**config.mk**
```make
export PLATFORM = asap7
export DESIGN_NAME = pc_branch_unit
export DESIGN_NICKNAME = d
export VERILOG_FILES = /design/src/rtl/pc_branch_unit.sv
export SDC_FILE = /design/constraint.sdc
export NUM_CORES = 1
export LEC_CHECK = 0
export ABC_AREA = 1
export ABC_CLOCK_PERIOD_IN_PS = 310
export BUFFER_PORTS_ARGS = -buffer_cell BUFx2_ASAP7_75t_R
export CORE_UTILIZATION = 56
export CORNER = TC
export CTS_CLUSTER_SIZE = 25
export DETAILED_ROUTE_END_ITERATION = 10
export GPL_TIMING_DRIVEN = 1
export PLACE_DENSITY = 0.83
export SYNTH_ARGS = -nofsm -noshare
export SYNTH_HDL_FRONTEND = slang
export SYNTH_SLANG_ARGS = --single-unit
```
**constraint.sdc**
```tcl
# times in ps, capacitances in fF
create_clock -name CLK -period 310 [get_ports CLK]
set_clock_uncertainty 5 [all_clocks]
set_input_delay 31 -clock CLK [delete_from_list [all_inputs] [get_ports CLK]]
set_output_delay 31 -clock CLK [all_outputs]
set_load 1 [all_outputs]
```
**src/rtl/pc_branch_unit.sv**
```systemverilog
// Program counter and branch unit for the 16-bit multi-cycle processor.
// Applies the control FSM's PC strobes to the ALU result and resolves branches.
module pc_branch_unit #(
    parameter int                 WIDTH    = 16,
    parameter logic [WIDTH-1:0]   RESET_PC = '0
) (
    input  logic             CLK,
    input  logic             Reset,
    input  logic             PCWrite,
    input  logic             PCSrc,
    input  logic             Branch,
    input  logic [1:0]       BranchType,
    input  logic             IRWrite,
    input  logic [WIDTH-1:0] alu_result,
    input  logic             alu_overflow,
    output logic [WIDTH-1:0] pc,
    output logic [WIDTH-1:0] pc_old,
    output logic [WIDTH-1:0] branch_target,
    output logic             branch_taken,
    output logic             misaligned,
    output logic [15:0]      taken_count
);

    logic zero;
    logic lt;
    logic cond_true;
    logic take_branch;
    logic latch_target;
    logic load_alu;

    // Branch condition from the ALU subtract rs1 - rs2; overflow corrects the sign for signed compares.
    always_comb begin
        zero      = (alu_result == '0);
        lt        = alu_result[WIDTH-1] ^ alu_overflow;
        cond_true = 1'b0;
        case (BranchType)
            2'b00:   cond_true = zero;
            2'b01:   cond_true = !zero;
            2'b10:   cond_true = lt;
            default: cond_true = !lt;
        endcase
    end

    assign load_alu     = PCWrite && !PCSrc;
    assign take_branch  = PCWrite && PCSrc && Branch && cond_true;
    assign latch_target = Branch && !PCWrite && !PCSrc;

    always_ff @(posedge CLK) begin
        if (Reset) begin
            pc            <= RESET_PC;
            pc_old        <= RESET_PC;
            branch_target <= '0;
            branch_taken  <= 1'b0;
            misaligned    <= 1'b0;
            taken_count   <= '0;
        end else begin
            branch_taken <= 1'b0;
            if (IRWrite) begin
                pc_old <= pc;
            end
            if (latch_target) begin
                branch_target <= alu_result;
            end
            if (load_alu) begin
                pc <= {alu_result[WIDTH-1:1], 1'b0};
                if (alu_result[0]) begin
                    misaligned <= 1'b1;
                end
            end else if (take_branch) begin
                pc           <= branch_target;
                branch_taken <= 1'b1;
                if (taken_count != 16'hFFFF) begin
                    taken_count <= taken_count + 16'd1;
                end
            end
        end
    end

endmodule

```
==> parameters.txt, run 1 <==
Parameter                              Value

STA
  Worst path setup slack after routing    10.9 ps
  Post-Route Hold Slack    8.18 ps
  Number of hold violations in the final report    0
  Crit share post-route    96.5%
  Slew @ Worst Pin    141 ps
  Tightest slew margin relative to the limit    56.0%
  Unrepaired setup endpoints after global routing    false
  Final number of max-transition violations    0
  Minimum clock period after layout    299 ps
  Number of setup violations in the final report    0
  F_max    3340 MHz
  Total negative setup slack    0 ps

Power
  Clock power share    38.7%
  Switching share of total power    27.6%
  Maximum ir drop on the vdd rail    3.62 mV
  Net switching component of the power    0.157 mW
  Power per standard cell area    8850 mW/mm^2
  Static Leakage    57.6 nW
  Combinational group share of total power    14.5%
  Proportion of power drawn by flip-flops and latches    46.8%
  Cell-internal power    0.411 mW

Finish
  Sequential Area    19.2 um^2
  Diode insertion count for antenna repair    0
  Post-route insts no fill    602
  Filler Cells Inserted    485
  Number of nets in the finished design    552
  Proportion of layout cells with a drive suffix above 1    38.2%
  Commonest cells after routing, fill and taps aside    115 x BUFx2, 76 x INVx1, 66 x DFFHQNx1, 49 x AOI21x1, 47 x NAND2x1
  Area added between synthesis and finish    19.5%
  Post-layout instance area    64.2 um^2
  Multi-input gate area in the final layout    27.7 um^2
  Most common cell after layout, fill and taps aside    BUFx2

Floorplanning
  IO Pins    91
  Height of the chip    11.8 um
  Core Rows    35
  Full die area    139 um^2
  Standard cell core area    91.9 um^2
  Die W    11.8 um
  Initial Util    58.5%

Worst setup path
  CP max stage cell    DFFHQNx1
  Maximum fanout along the worst path    7
  Cell chain of the critical path    INVx8 -> NAND2x2 -> NOR2x2 -> NAND3x2 -> NOR2x2 -> NAND2x2 -> BUFx3 -> NAND3x1 -> AOI21x1
  Element type at the critical path start    flop
  Arr. time, crit path    343 ps
  Worst setup EP type    flop
  Worst path required time    354 ps
  Delay of the slowest cell on the worst path    78 ps
  Critical path type    reg -> reg

Synthesis
  Post-Syn Nets    445
  Post-synthesis area per instance    0.128 um^2
  Top cells by area, synth    DFFHQNx1 36%, AOI21x1 11%, NAND2x1 7.7%
  Post-synthesis cell type count    28
  Ys Warns    1
  Post-synthesis cell count    420
  Proportion of netlist area held by the largest area contributor    35.8%
  Library cell occupying the most area in the post-synthesis netlist    DFFHQNx1
  Synthesis-stage register bit count    66
  Summed instance area of the synthesized netlist    53.7 um^2
  Fraction of the yosys area taken by sequential cells    35.8%

Detailed routing
  Detailed Route WL    1080 um
  Total vias in the final route    3997
  Initial detailed-routing violation count    142
  Mean routed wirelength per cell    1.80 um
  First drt pass iteration count    4
  Total DRC errors in the routed layout    0
  Routed Antenna Nets    0
  Average vias per placed instance    6.64

Global route
  Vias in the first global route    3706
  Pin count of the biggest net entering global routing    33
  All-Layer GR Usage    9.85%
  First-pass GRT wire length    1750 um
  Grt ovf    0

Clock network
  CTS tree    done
  Num CTS Buffers    9
  Clock slew seen by the registers of the worst setup and hold paths    41 ps
  Clock Tree Root    BUFx2
  Clock sinks    66
  Later-pin clock latency in the skew report    67 ps
  Maximum clock path buffer count    2
  Clock H-tree levels    3

Placement
  Place WS    17.8 ps
  Detail Placement HPWL    804 um
  Number of port buffers    90
  Placed cell areas    60.6 um^2
  Cells after DPL    569
  Routability congestion estimate    0.543

Job
  # Max-Cap Violations    0

Min path
  HP Class    in -> reg

Run status
  Run status    complete, no violations
## final timing paths
| kind | startpoint | to | slack [ps] | cells after the start |
|---|---|---|---|---|
| max reg2reg | taken_count[2]$_SDFFE_PP0P_ | taken_count[6]$_SDFFE_PP0P_ | 11 | 9 |
| min reg2reg | branch_target[5]$_SDFFE_PP0P_ | pc[5]$_SDFFE_PP0P_ | 61 | 3 |
| min | alu_result[5] | pc[5]$_SDFFE_PP0P_ | 8 | 5 |
| max | taken_count[2]$_SDFFE_PP0P_ | taken_count[6]$_SDFFE_PP0P_ | 11 | 9 |
## cell type report
cell class | count | area share (%)
Clock buffer | 12 | 2.70
Clock inverter | 4 | 0.953
Inverter | 82 | 5.95
Multi-Input combinational cell | 247 | 43.1
Sequential cell | 66 | 30.0
Tap cell | 70 | 3.18
Timing Repair Buffer | 121 | 14.2
## routing by layer
metal	up-vias	wire, um	GRT usage (%)
M7	-	0	0
M6	0	0	0
M5	0	45	3.10
M4	61	124	4.27
M3	252	500	18.4
M2	2117	414	22.6
M1	1567	-	-
## critical path: cells and delay by family (launching register included)
family          cells  cell delay, ps
compound gates      1              16
buf+inv             2              51
flops               1              78
simple gates        6             129
## kinds of logic (layout without fill, tap and decap cells)
| group | count (synthesis) | count (layout) | synth area share (%) |
|---|---|---|---|
| buffers and inverters | 107 | 219 | 12.7 |
| XOR/XNOR | 14 | 14 | 4.18 |
| flip-flops | 66 | 66 | 35.8 |
| AND/OR/NAND/NOR | 132 | 132 | 25.4 |
| AO/OA/AOI/OAI | 101 | 101 | 21.9 |
## flip-flops by register name, summed over array words and instances, names as in the netlist
signal and cells:
branch_taken 1, taken_count 16, branch_target 16, pc_old 16, pc 16, misaligned 1
## repair_timing
item,4_1_cts,5_1_grt
resized for setup,0,0
endpoints found under the setup margin,0,14
hold endpoints to repair,16,0
setup buffers,0,1
hold buffers,16,0
## through the flow
step	power [mW]	util [%]
finish	0.568	69.9
global route	0.580	69.9
CTS	0.569	69.8
detailed placement	0.356	66.0
global placement	0.355	66.0
floorplan	0.334	-
## power groups by stage
stage	Sequential [mW]	Clock [mW]	Combinational [mW]
4_1_cts	0.266	0.220	0.0823
5_1_grt	0.266	0.227	0.0864
3_3_place_gp	0.277	0	0.0779
3_5_place_dp	0.277	0	0.0786
2_1_floorplan	0.277	0	0.0571
6_report	0.266	0.220	0.0822
## Yosys cell counts
cell type  number
NOR3x1          1
INVx2           4
AND2x2          4
INVx6           1
BUFx16f         3
NOR2x2          3
AO21x1          2
NAND2x2         4
NOR2x1         22
OR3x1           2
INVx8           1
OR4x1          13
OAI21x1        16
BUFx2          17
NAND2x1        47
NAND3x1        17
AOI211x1        1
OR2x2           1
INVx1          76
BUFx3           3
AND3x1         17
DFFHQNx1       66
BUFx12f         2
XOR2x2         14
OA211x2        32
AOI21x1        49
NAND3x2         1
OA21x2          1
Note: power is estimated with default switching activity, not from simulation.
==> inputs of run 2 (changes only) <==
- CORE_ASPECT_RATIO: default -> 0.6
==> run 2 against run 1 <==
  * Sequential share of layout area grew 1.1 points
  * Sequential power hardly changed
  * Setup slack gained 0.87 ps
  * Combinational power shrank 3.4%
  * Total power down 8.5%
  * Sequential cell count stayed put
  * Final area down 3.6%
  * Clock power fell by 21%
  * Worst hold slack got worse by 6.2 ps
  * Global-route usage shrank 0.16 points
  * Largest cell class unchanged
  * Highest routed layer unchanged
==> parameters.txt, run 2 (same netlist as run 1, synthesis figures left out) <==
Parameter                              Value

STA
  Unrepaired setup endpoints after global routing    false
  Minimum clock period after layout    298 ps
  Post-Route Hold Slack    1.98 ps
  Total negative setup slack    0 ps
  F_max    3350 MHz
  Slew @ Worst Pin    144 ps
  Number of setup violations in the final report    0
  Final number of max-transition violations    0
  Number of hold violations in the final report    0
  Worst path setup slack after routing    11.8 ps
  Crit share post-route    96.2%
  Tightest slew margin relative to the limit    55.1%

Power
  Cell-internal power    0.376 mW
  Maximum ir drop on the vdd rail    2.71 mV
  Proportion of power drawn by flip-flops and latches    51.3%
  Net switching component of the power    0.144 mW
  Static Leakage    55.4 nW
  Switching share of total power    27.7%
  Power per standard cell area    8390 mW/mm^2
  Combinational group share of total power    15.3%
  Clock power share    33.4%

Placement
  Placed cell areas    60.1 um^2
  Number of port buffers    90
  Place WS    12.8 ps
  Routability congestion estimate    0.588
  Detail Placement HPWL    815 um

Finish
  Commonest cells after routing, fill and taps aside    94 x BUFx2, 76 x INVx1, 66 x DFFHQNx1, 49 x AOI21x1, 47 x NAND2x1
  Filler Cells Inserted    497
  Number of nets in the finished design    538
  Area added between synthesis and finish    15.2%
  Post-layout instance area    61.9 um^2
  Diode insertion count for antenna repair    0
  Final cell utilization of the core    67.5%
  Multi-input gate area in the final layout    27.7 um^2
  Proportion of layout cells with a drive suffix above 1    36.4%
  Sequential Area    19.2 um^2
  Most common cell after layout, fill and taps aside    BUFx2

Floorplanning
  IO Pins    91
  Standard cell core area    91.7 um^2
  Height of the chip    9.59 um
  Die W    14.6 um
  Initial Util    58.6%
  Full die area    140 um^2
  Core Rows    27

Worst setup path
  CP max stage cell    DFFHQNx1
  Critical path type    reg -> reg
  Cell chain of the critical path    NOR2x2 -> NAND2x2 -> NOR2x2 -> NAND3x2 -> NOR2x2 -> NAND2x2 -> BUFx3 -> NAND3x1 -> AOI21x1
  Most numerous cell on the critical path    NOR2x2
  Delay of the slowest cell on the worst path    70 ps
  Element type at the critical path start    flop
  Maximum fanout along the worst path    8
  Worst setup EP type    flop
  Arr. time, crit path    342 ps
  Worst path required time    353 ps

Clock network
  Clock sinks    66
  Num CTS Buffers    9
  Clock Tree Root    BUFx4
  CTS tree    done
  Maximum clock path buffer count    2
  Clock H-tree levels    3
  Count of instances resized after the clock tree is built    0
  Clock slew seen by the registers of the worst setup and hold paths    23 ps
  Setup repair bufs after CTS    0
  Later-pin clock latency in the skew report    62 ps

Detailed routing
  Initial detailed-routing violation count    79
  Routed length on M4    158 um
  First drt pass iteration count    4
  Average vias per placed instance    7.01
  Total vias in the final route    4003
  Routed Antenna Nets    0
  Wl on M2    424 um
  Detailed Route WL    1070 um
  Sum of M3 wire segment lengths after detailed routing    441 um
  Mean routed wirelength per cell    1.88 um
  Total DRC errors in the routed layout    0

Global route
  First-pass GRT wire length    1690 um
  Pin count of the biggest net entering global routing    36
  All-Layer GR Usage    9.69%
  Vias in the first global route    3535
  Grt ovf    0

Run status
  Run status    complete, no violations

Min path
  HP Class    in -> reg

Job
  # Max-Cap Violations    0
-- run 2: changes by cell type in the layout (fill, tap and decap cells not counted), sizes merged --
| cell | change |
|---|---|
| CKINVDC | -1 |
| BUF | -14 |
-- run 2: power by group through the flow --
stage / sequential, mW / combinational, mW / clock (mW)
2_1_floorplan: 0.277 / 0.0571 / 0
3_3_place_gp: 0.277 / 0.0779 / 0
3_5_place_dp: 0.277 / 0.0786 / 0
4_1_cts: 0.267 / 0.0792 / 0.174
5_1_grt: 0.267 / 0.0834 / 0.182
6_report: 0.267 / 0.0794 / 0.173
-- run 2: per-stage QoR --
stage / power (mW) / cells
after floorplan: 0.334 / 420
after global placement: 0.355 / 553
after detailed placement: 0.356 / 553
after CTS: 0.520 / 569
after global routing: 0.532 / 571
final: 0.520 / 571
-- run 2: final timing paths --
| kind | cells past startpoint | slack [ps] | from | end |
|---|---|---|---|---|
| worst max-delay path | 9 | 12 | taken_count[1]$_SDFFE_PP0P_ | taken_count[10]$_SDFFE_PP0P_ |
| worst min register to register | 1 | 61 | pc[0]$_SDFFE_PP0P_ | pc[0]$_SDFFE_PP0P_ |
| worst max register to register | 9 | 12 | taken_count[1]$_SDFFE_PP0P_ | taken_count[10]$_SDFFE_PP0P_ |
| worst min-delay path | 4 | 2 | alu_result[13] | pc[13]$_SDFFE_PP0P_ |
-- run 2: cell type report --
cell class	count	area share, %
clock buffers	12	2.12
clock inverters	3	0.447
well taps	54	2.54
repair buffers	107	12.9
multi-input cells	247	44.7
flip-flops and latches	66	31.1
inverters	82	6.17
-- run 2: worst max-delay path: cells and delay by family (launching register included) --
kind / cells / cell delay [ps]
flip-flops: 1 / 70
buffers and inverters: 1 / 38
AND/OR/NAND/NOR: 7 / 152
AO/OA/AOI/OAI: 1 / 15
-- run 2: what timing repair did --
| item | 4_1_cts | 5_1_grt |
|---|---|---|
| setup endpoints to repair | 0 | 0 |
| hold endpoints to repair | 1 | 2 |
| hold buffers | 1 | 2 |
-- run 2: metal layers --
metal	track usage, %	share of wire [%]	vias up
M1	-	-	1538
M2	23.4	39	2089
M3	16.3	41	320
M4	4.38	15	56
M5	3.72	4.6	0
M6	0	0	0
M7	0	0	-
==> inputs of run 3 (changes only) <==
- ABC_AREA: 1 -> default
- CORE_UTILIZATION: 56 -> 54
- PLACE_DENSITY: 0.83 -> 0.82
==> run 3 against run 2 <==
  * Sequential cell count is the same
  * Synthesized area is 17% lower
  * Core utilization is 3.0 points higher
  * Critical path depth shrank 2
==> parameters.txt, run 3 <==
Parameter                              Value

Run status
  Run status    complete, no violations

Clock network
  Count of instances resized after the clock tree is built    0
  Maximum clock path buffer count    2
  Num CTS Buffers    9
  CTS tree    done
  Clock sinks    66
  Clock H-tree levels    3
  Clock Tree Root    BUFx4
  Later-pin clock latency in the skew report    63 ps
  Clock slew seen by the registers of the worst setup and hold paths    23 ps

STA
  Minimum clock period after layout    305 ps
  Tightest slew margin relative to the limit    55.1%
  Final number of max-transition violations    0
  F_max    3280 MHz
  Slew @ Worst Pin    144 ps
  Total negative setup slack    0 ps
  Crit share post-route    98.4%
  Number of setup violations in the final report    0
  Worst path setup slack after routing    5.03 ps
  Number of hold violations in the final report    0

Power
  Sum of internal, switching and leakage power    0.558 mW
  Maximum ir drop on the vdd rail    3.39 mV
  Switching share of total power    25.6%
  Proportion of power drawn by flip-flops and latches    48.4%
  Power per standard cell area    10000 mW/mm^2
  Cell-internal power    0.415 mW
  Static Leakage    52.4 nW
  Combinational group share of total power    13.1%
  Net switching component of the power    0.143 mW
  Clock power share    38.5%

Detailed routing
  Routed length on M4    134 um
  Detailed Route WL    996 um
  First drt pass iteration count    4
  Average vias per placed instance    6.96
  Total DRC errors in the routed layout    0
  Wl on M2    424 um
  Sum of M3 wire segment lengths after detailed routing    400 um
  Initial detailed-routing violation count    138
  Mean routed wirelength per cell    1.92 um
  Total vias in the final route    3605
  Routed Antenna Nets    0

Worst setup path
  Critical path type    reg -> reg
  CP startpoint    taken_count[3]$_SDFFE_PP0P_
  Endpoint of the worst register-to-register path    taken_count[5]$_SDFFE_PP0P_
  Length in cells of the worst reg-to-reg path    7
  Element type at the critical path start    flop
  Dominant delay contributor by cell family on the critical path    simple AND/OR/NAND/NOR gates
  Delay of the slowest cell on the worst path    60 ps
  CP max stage cell    OR4x2
  Worst setup EP type    flop
  Arr. time, crit path    361 ps
  Worst path required time    366 ps
  Buf+Inv Stages, Crit Path    1
  FF-to-FF setup slack    5 ps
  Maximum fanout along the worst path    10
  Cell chain of the critical path    OR5x2 -> OR4x2 -> NOR2x2 -> BUFx6f -> NOR2x1 -> AO21x1 -> OA211x2
  Startpoint of the worst register-to-register path    taken_count[3]$_SDFFE_PP0P_

Finish
  Number of nets in the finished design    488
  Most common cell after layout, fill and taps aside    BUFx2
  Diode insertion count for antenna repair    0
  Final cell utilization of the core    70.5%
  Post-route insts no fill    518
  Area added between synthesis and finish    24.8%
  Proportion of layout cells with a drive suffix above 1    41.5%
  Commonest cells after routing, fill and taps aside    106 x BUFx2, 72 x INVx1, 66 x DFFHQNx1, 39 x OA211x2, 36 x NAND2x1

Global route
  Pin count of the biggest net entering global routing    45
  All-Layer GR Usage    9.89%
  Vias in the first global route    3161
  First-pass GRT wire length    1550 um
  Grt ovf    0

Synthesis
  Post-synthesis area per instance    0.127 um^2
  Proportion of netlist area held by the largest area contributor    43.1%
  Post-synthesis cell count    351
  Fraction of the yosys area taken by sequential cells    43.1%
  Post-Syn Nets    376
  Most instantiated library cell after synthesis    INVx1
  Post-synthesis cell type count    26
  Main synth FF type    DFFHQNx1
  Share of async-settable or async-resettable flops after synthesis    0%
  Most numerous cell types in the synthesized netlist    72 x INVx1, 66 x DFFHQNx1, 39 x OA211x2, 36 x NAND2x1, 24 x OR3x1
  Top cells by area, synth    DFFHQNx1 43%, OA211x2 10%, INVx1 7.0%
  Summed instance area of the synthesized netlist    44.7 um^2
  Synthesis-stage register bit count    66
  Ys Warns    1
  Library cell occupying the most area in the post-synthesis netlist    DFFHQNx1

Floorplanning
  Height of the chip    9.05 um
  Initial Util    56.5%
  Die W    13.7 um
  Core Rows    25
  Full die area    124 um^2
  Standard cell core area    79.1 um^2
  IO Pins    91

Placement
  Number of port buffers    90
  Routability congestion estimate    0.519
  Cells after DPL    482
  Detail Placement HPWL    720 um
  Place WS    0.683 ps

Job
  # Max-Cap Violations    0

Min path
  Worst hold path depth    4
  Worst Hold Path EP    pc[2]$_SDFFE_PP0P_
  HP Class    in -> reg
  Hold Path Origin    alu_result[2]
## run 3: cell count changes in the layout (fill, tap and decap cells not counted), sizes merged, moves of 9 or more
cell,delta
BUF,+16
OR3,+22
NAND3,-18
NOR2,-16
INV,-9
AOI22,+16
OAI21,-12
AOI21,-33
XOR2,-13
AND3,-12
NAND2,-15
## run 3: worst max-delay path by stage
stage / cells past startpoint / to
after floorplan: 7 / taken_count[1]$_SDFFE_PP0P_
after global placement: 6 / taken_count[12]$_SDFFE_PP0P_
after detailed placement: 6 / taken_count[12]$_SDFFE_PP0P_
after CTS: 7 / taken_count[5]$_SDFFE_PP0P_
after global routing: 7 / taken_count[1]$_SDFFE_PP0P_
final: 7 / taken_count[5]$_SDFFE_PP0P_
## run 3: final cells by class
class | count | area, um^2
clock buffers | 12 | 1.76
repair buffers | 123 | 9.33
well taps | 50 | 1.46
flip-flops and latches | 66 | 19.2
fillers | 391 | 23.3
inverters | 72 | 3.15
clock inverters | 4 | 0.335
multi-input cells | 191 | 20.5
## run 3: logic make-up after synthesis
kind of cell / synth area share (%)
compound gates: 25.7
simple gates: 19.8
buf+inv: 11.1
flops: 43.1
xor+xnor: 0.359
## run 3: power by group through the flow
stage          clock network [mW]  registers [mW]  logic (mW)
6_report                    0.215           0.270      0.0732
5_1_grt                     0.223           0.271      0.0768
4_1_cts                     0.215           0.270      0.0734
3_5_place_dp                    0           0.280      0.0697
3_3_place_gp                    0           0.280      0.0688
2_1_floorplan                   0           0.280      0.0464
## run 3: per-layer routing
metal  share of wire, %  GRT usage, %  vias to the layer above
M1                    -             -                     1406
M2                   43          25.0                     1832
M7                    0             0                        -
M3                   40          15.6                      315
M6                    0             0                        0
M5                  3.6          3.24                        0
M4                   13          4.58                       52
## run 3: stage by stage
step | hold slack [ps] | cell area (um^2)
floorplan | 34.6 | 44.7
global placement | 51.9 | 52.1
detailed placement | 53.3 | 52.1
CTS | 5.37 | 55.6
global route | 4.53 | 55.8
finish | 6.30 | 55.8
## run 3: worst reg2reg max path: stages (launching register included)
cell	delay, ps
DFFHQNx1	56
OR5x2	59
OR4x2	60
NOR2x2	23
BUFx6f	24
NOR2x1	18
AO21x1	22
OA211x2	35
## run 3: what timing repair did
item,in CTS,in global routing
hold buffers,16,0
setup endpoints to repair,4,5
setup buffers,2,2
hold endpoints to repair,30,0
pin swaps,1,2
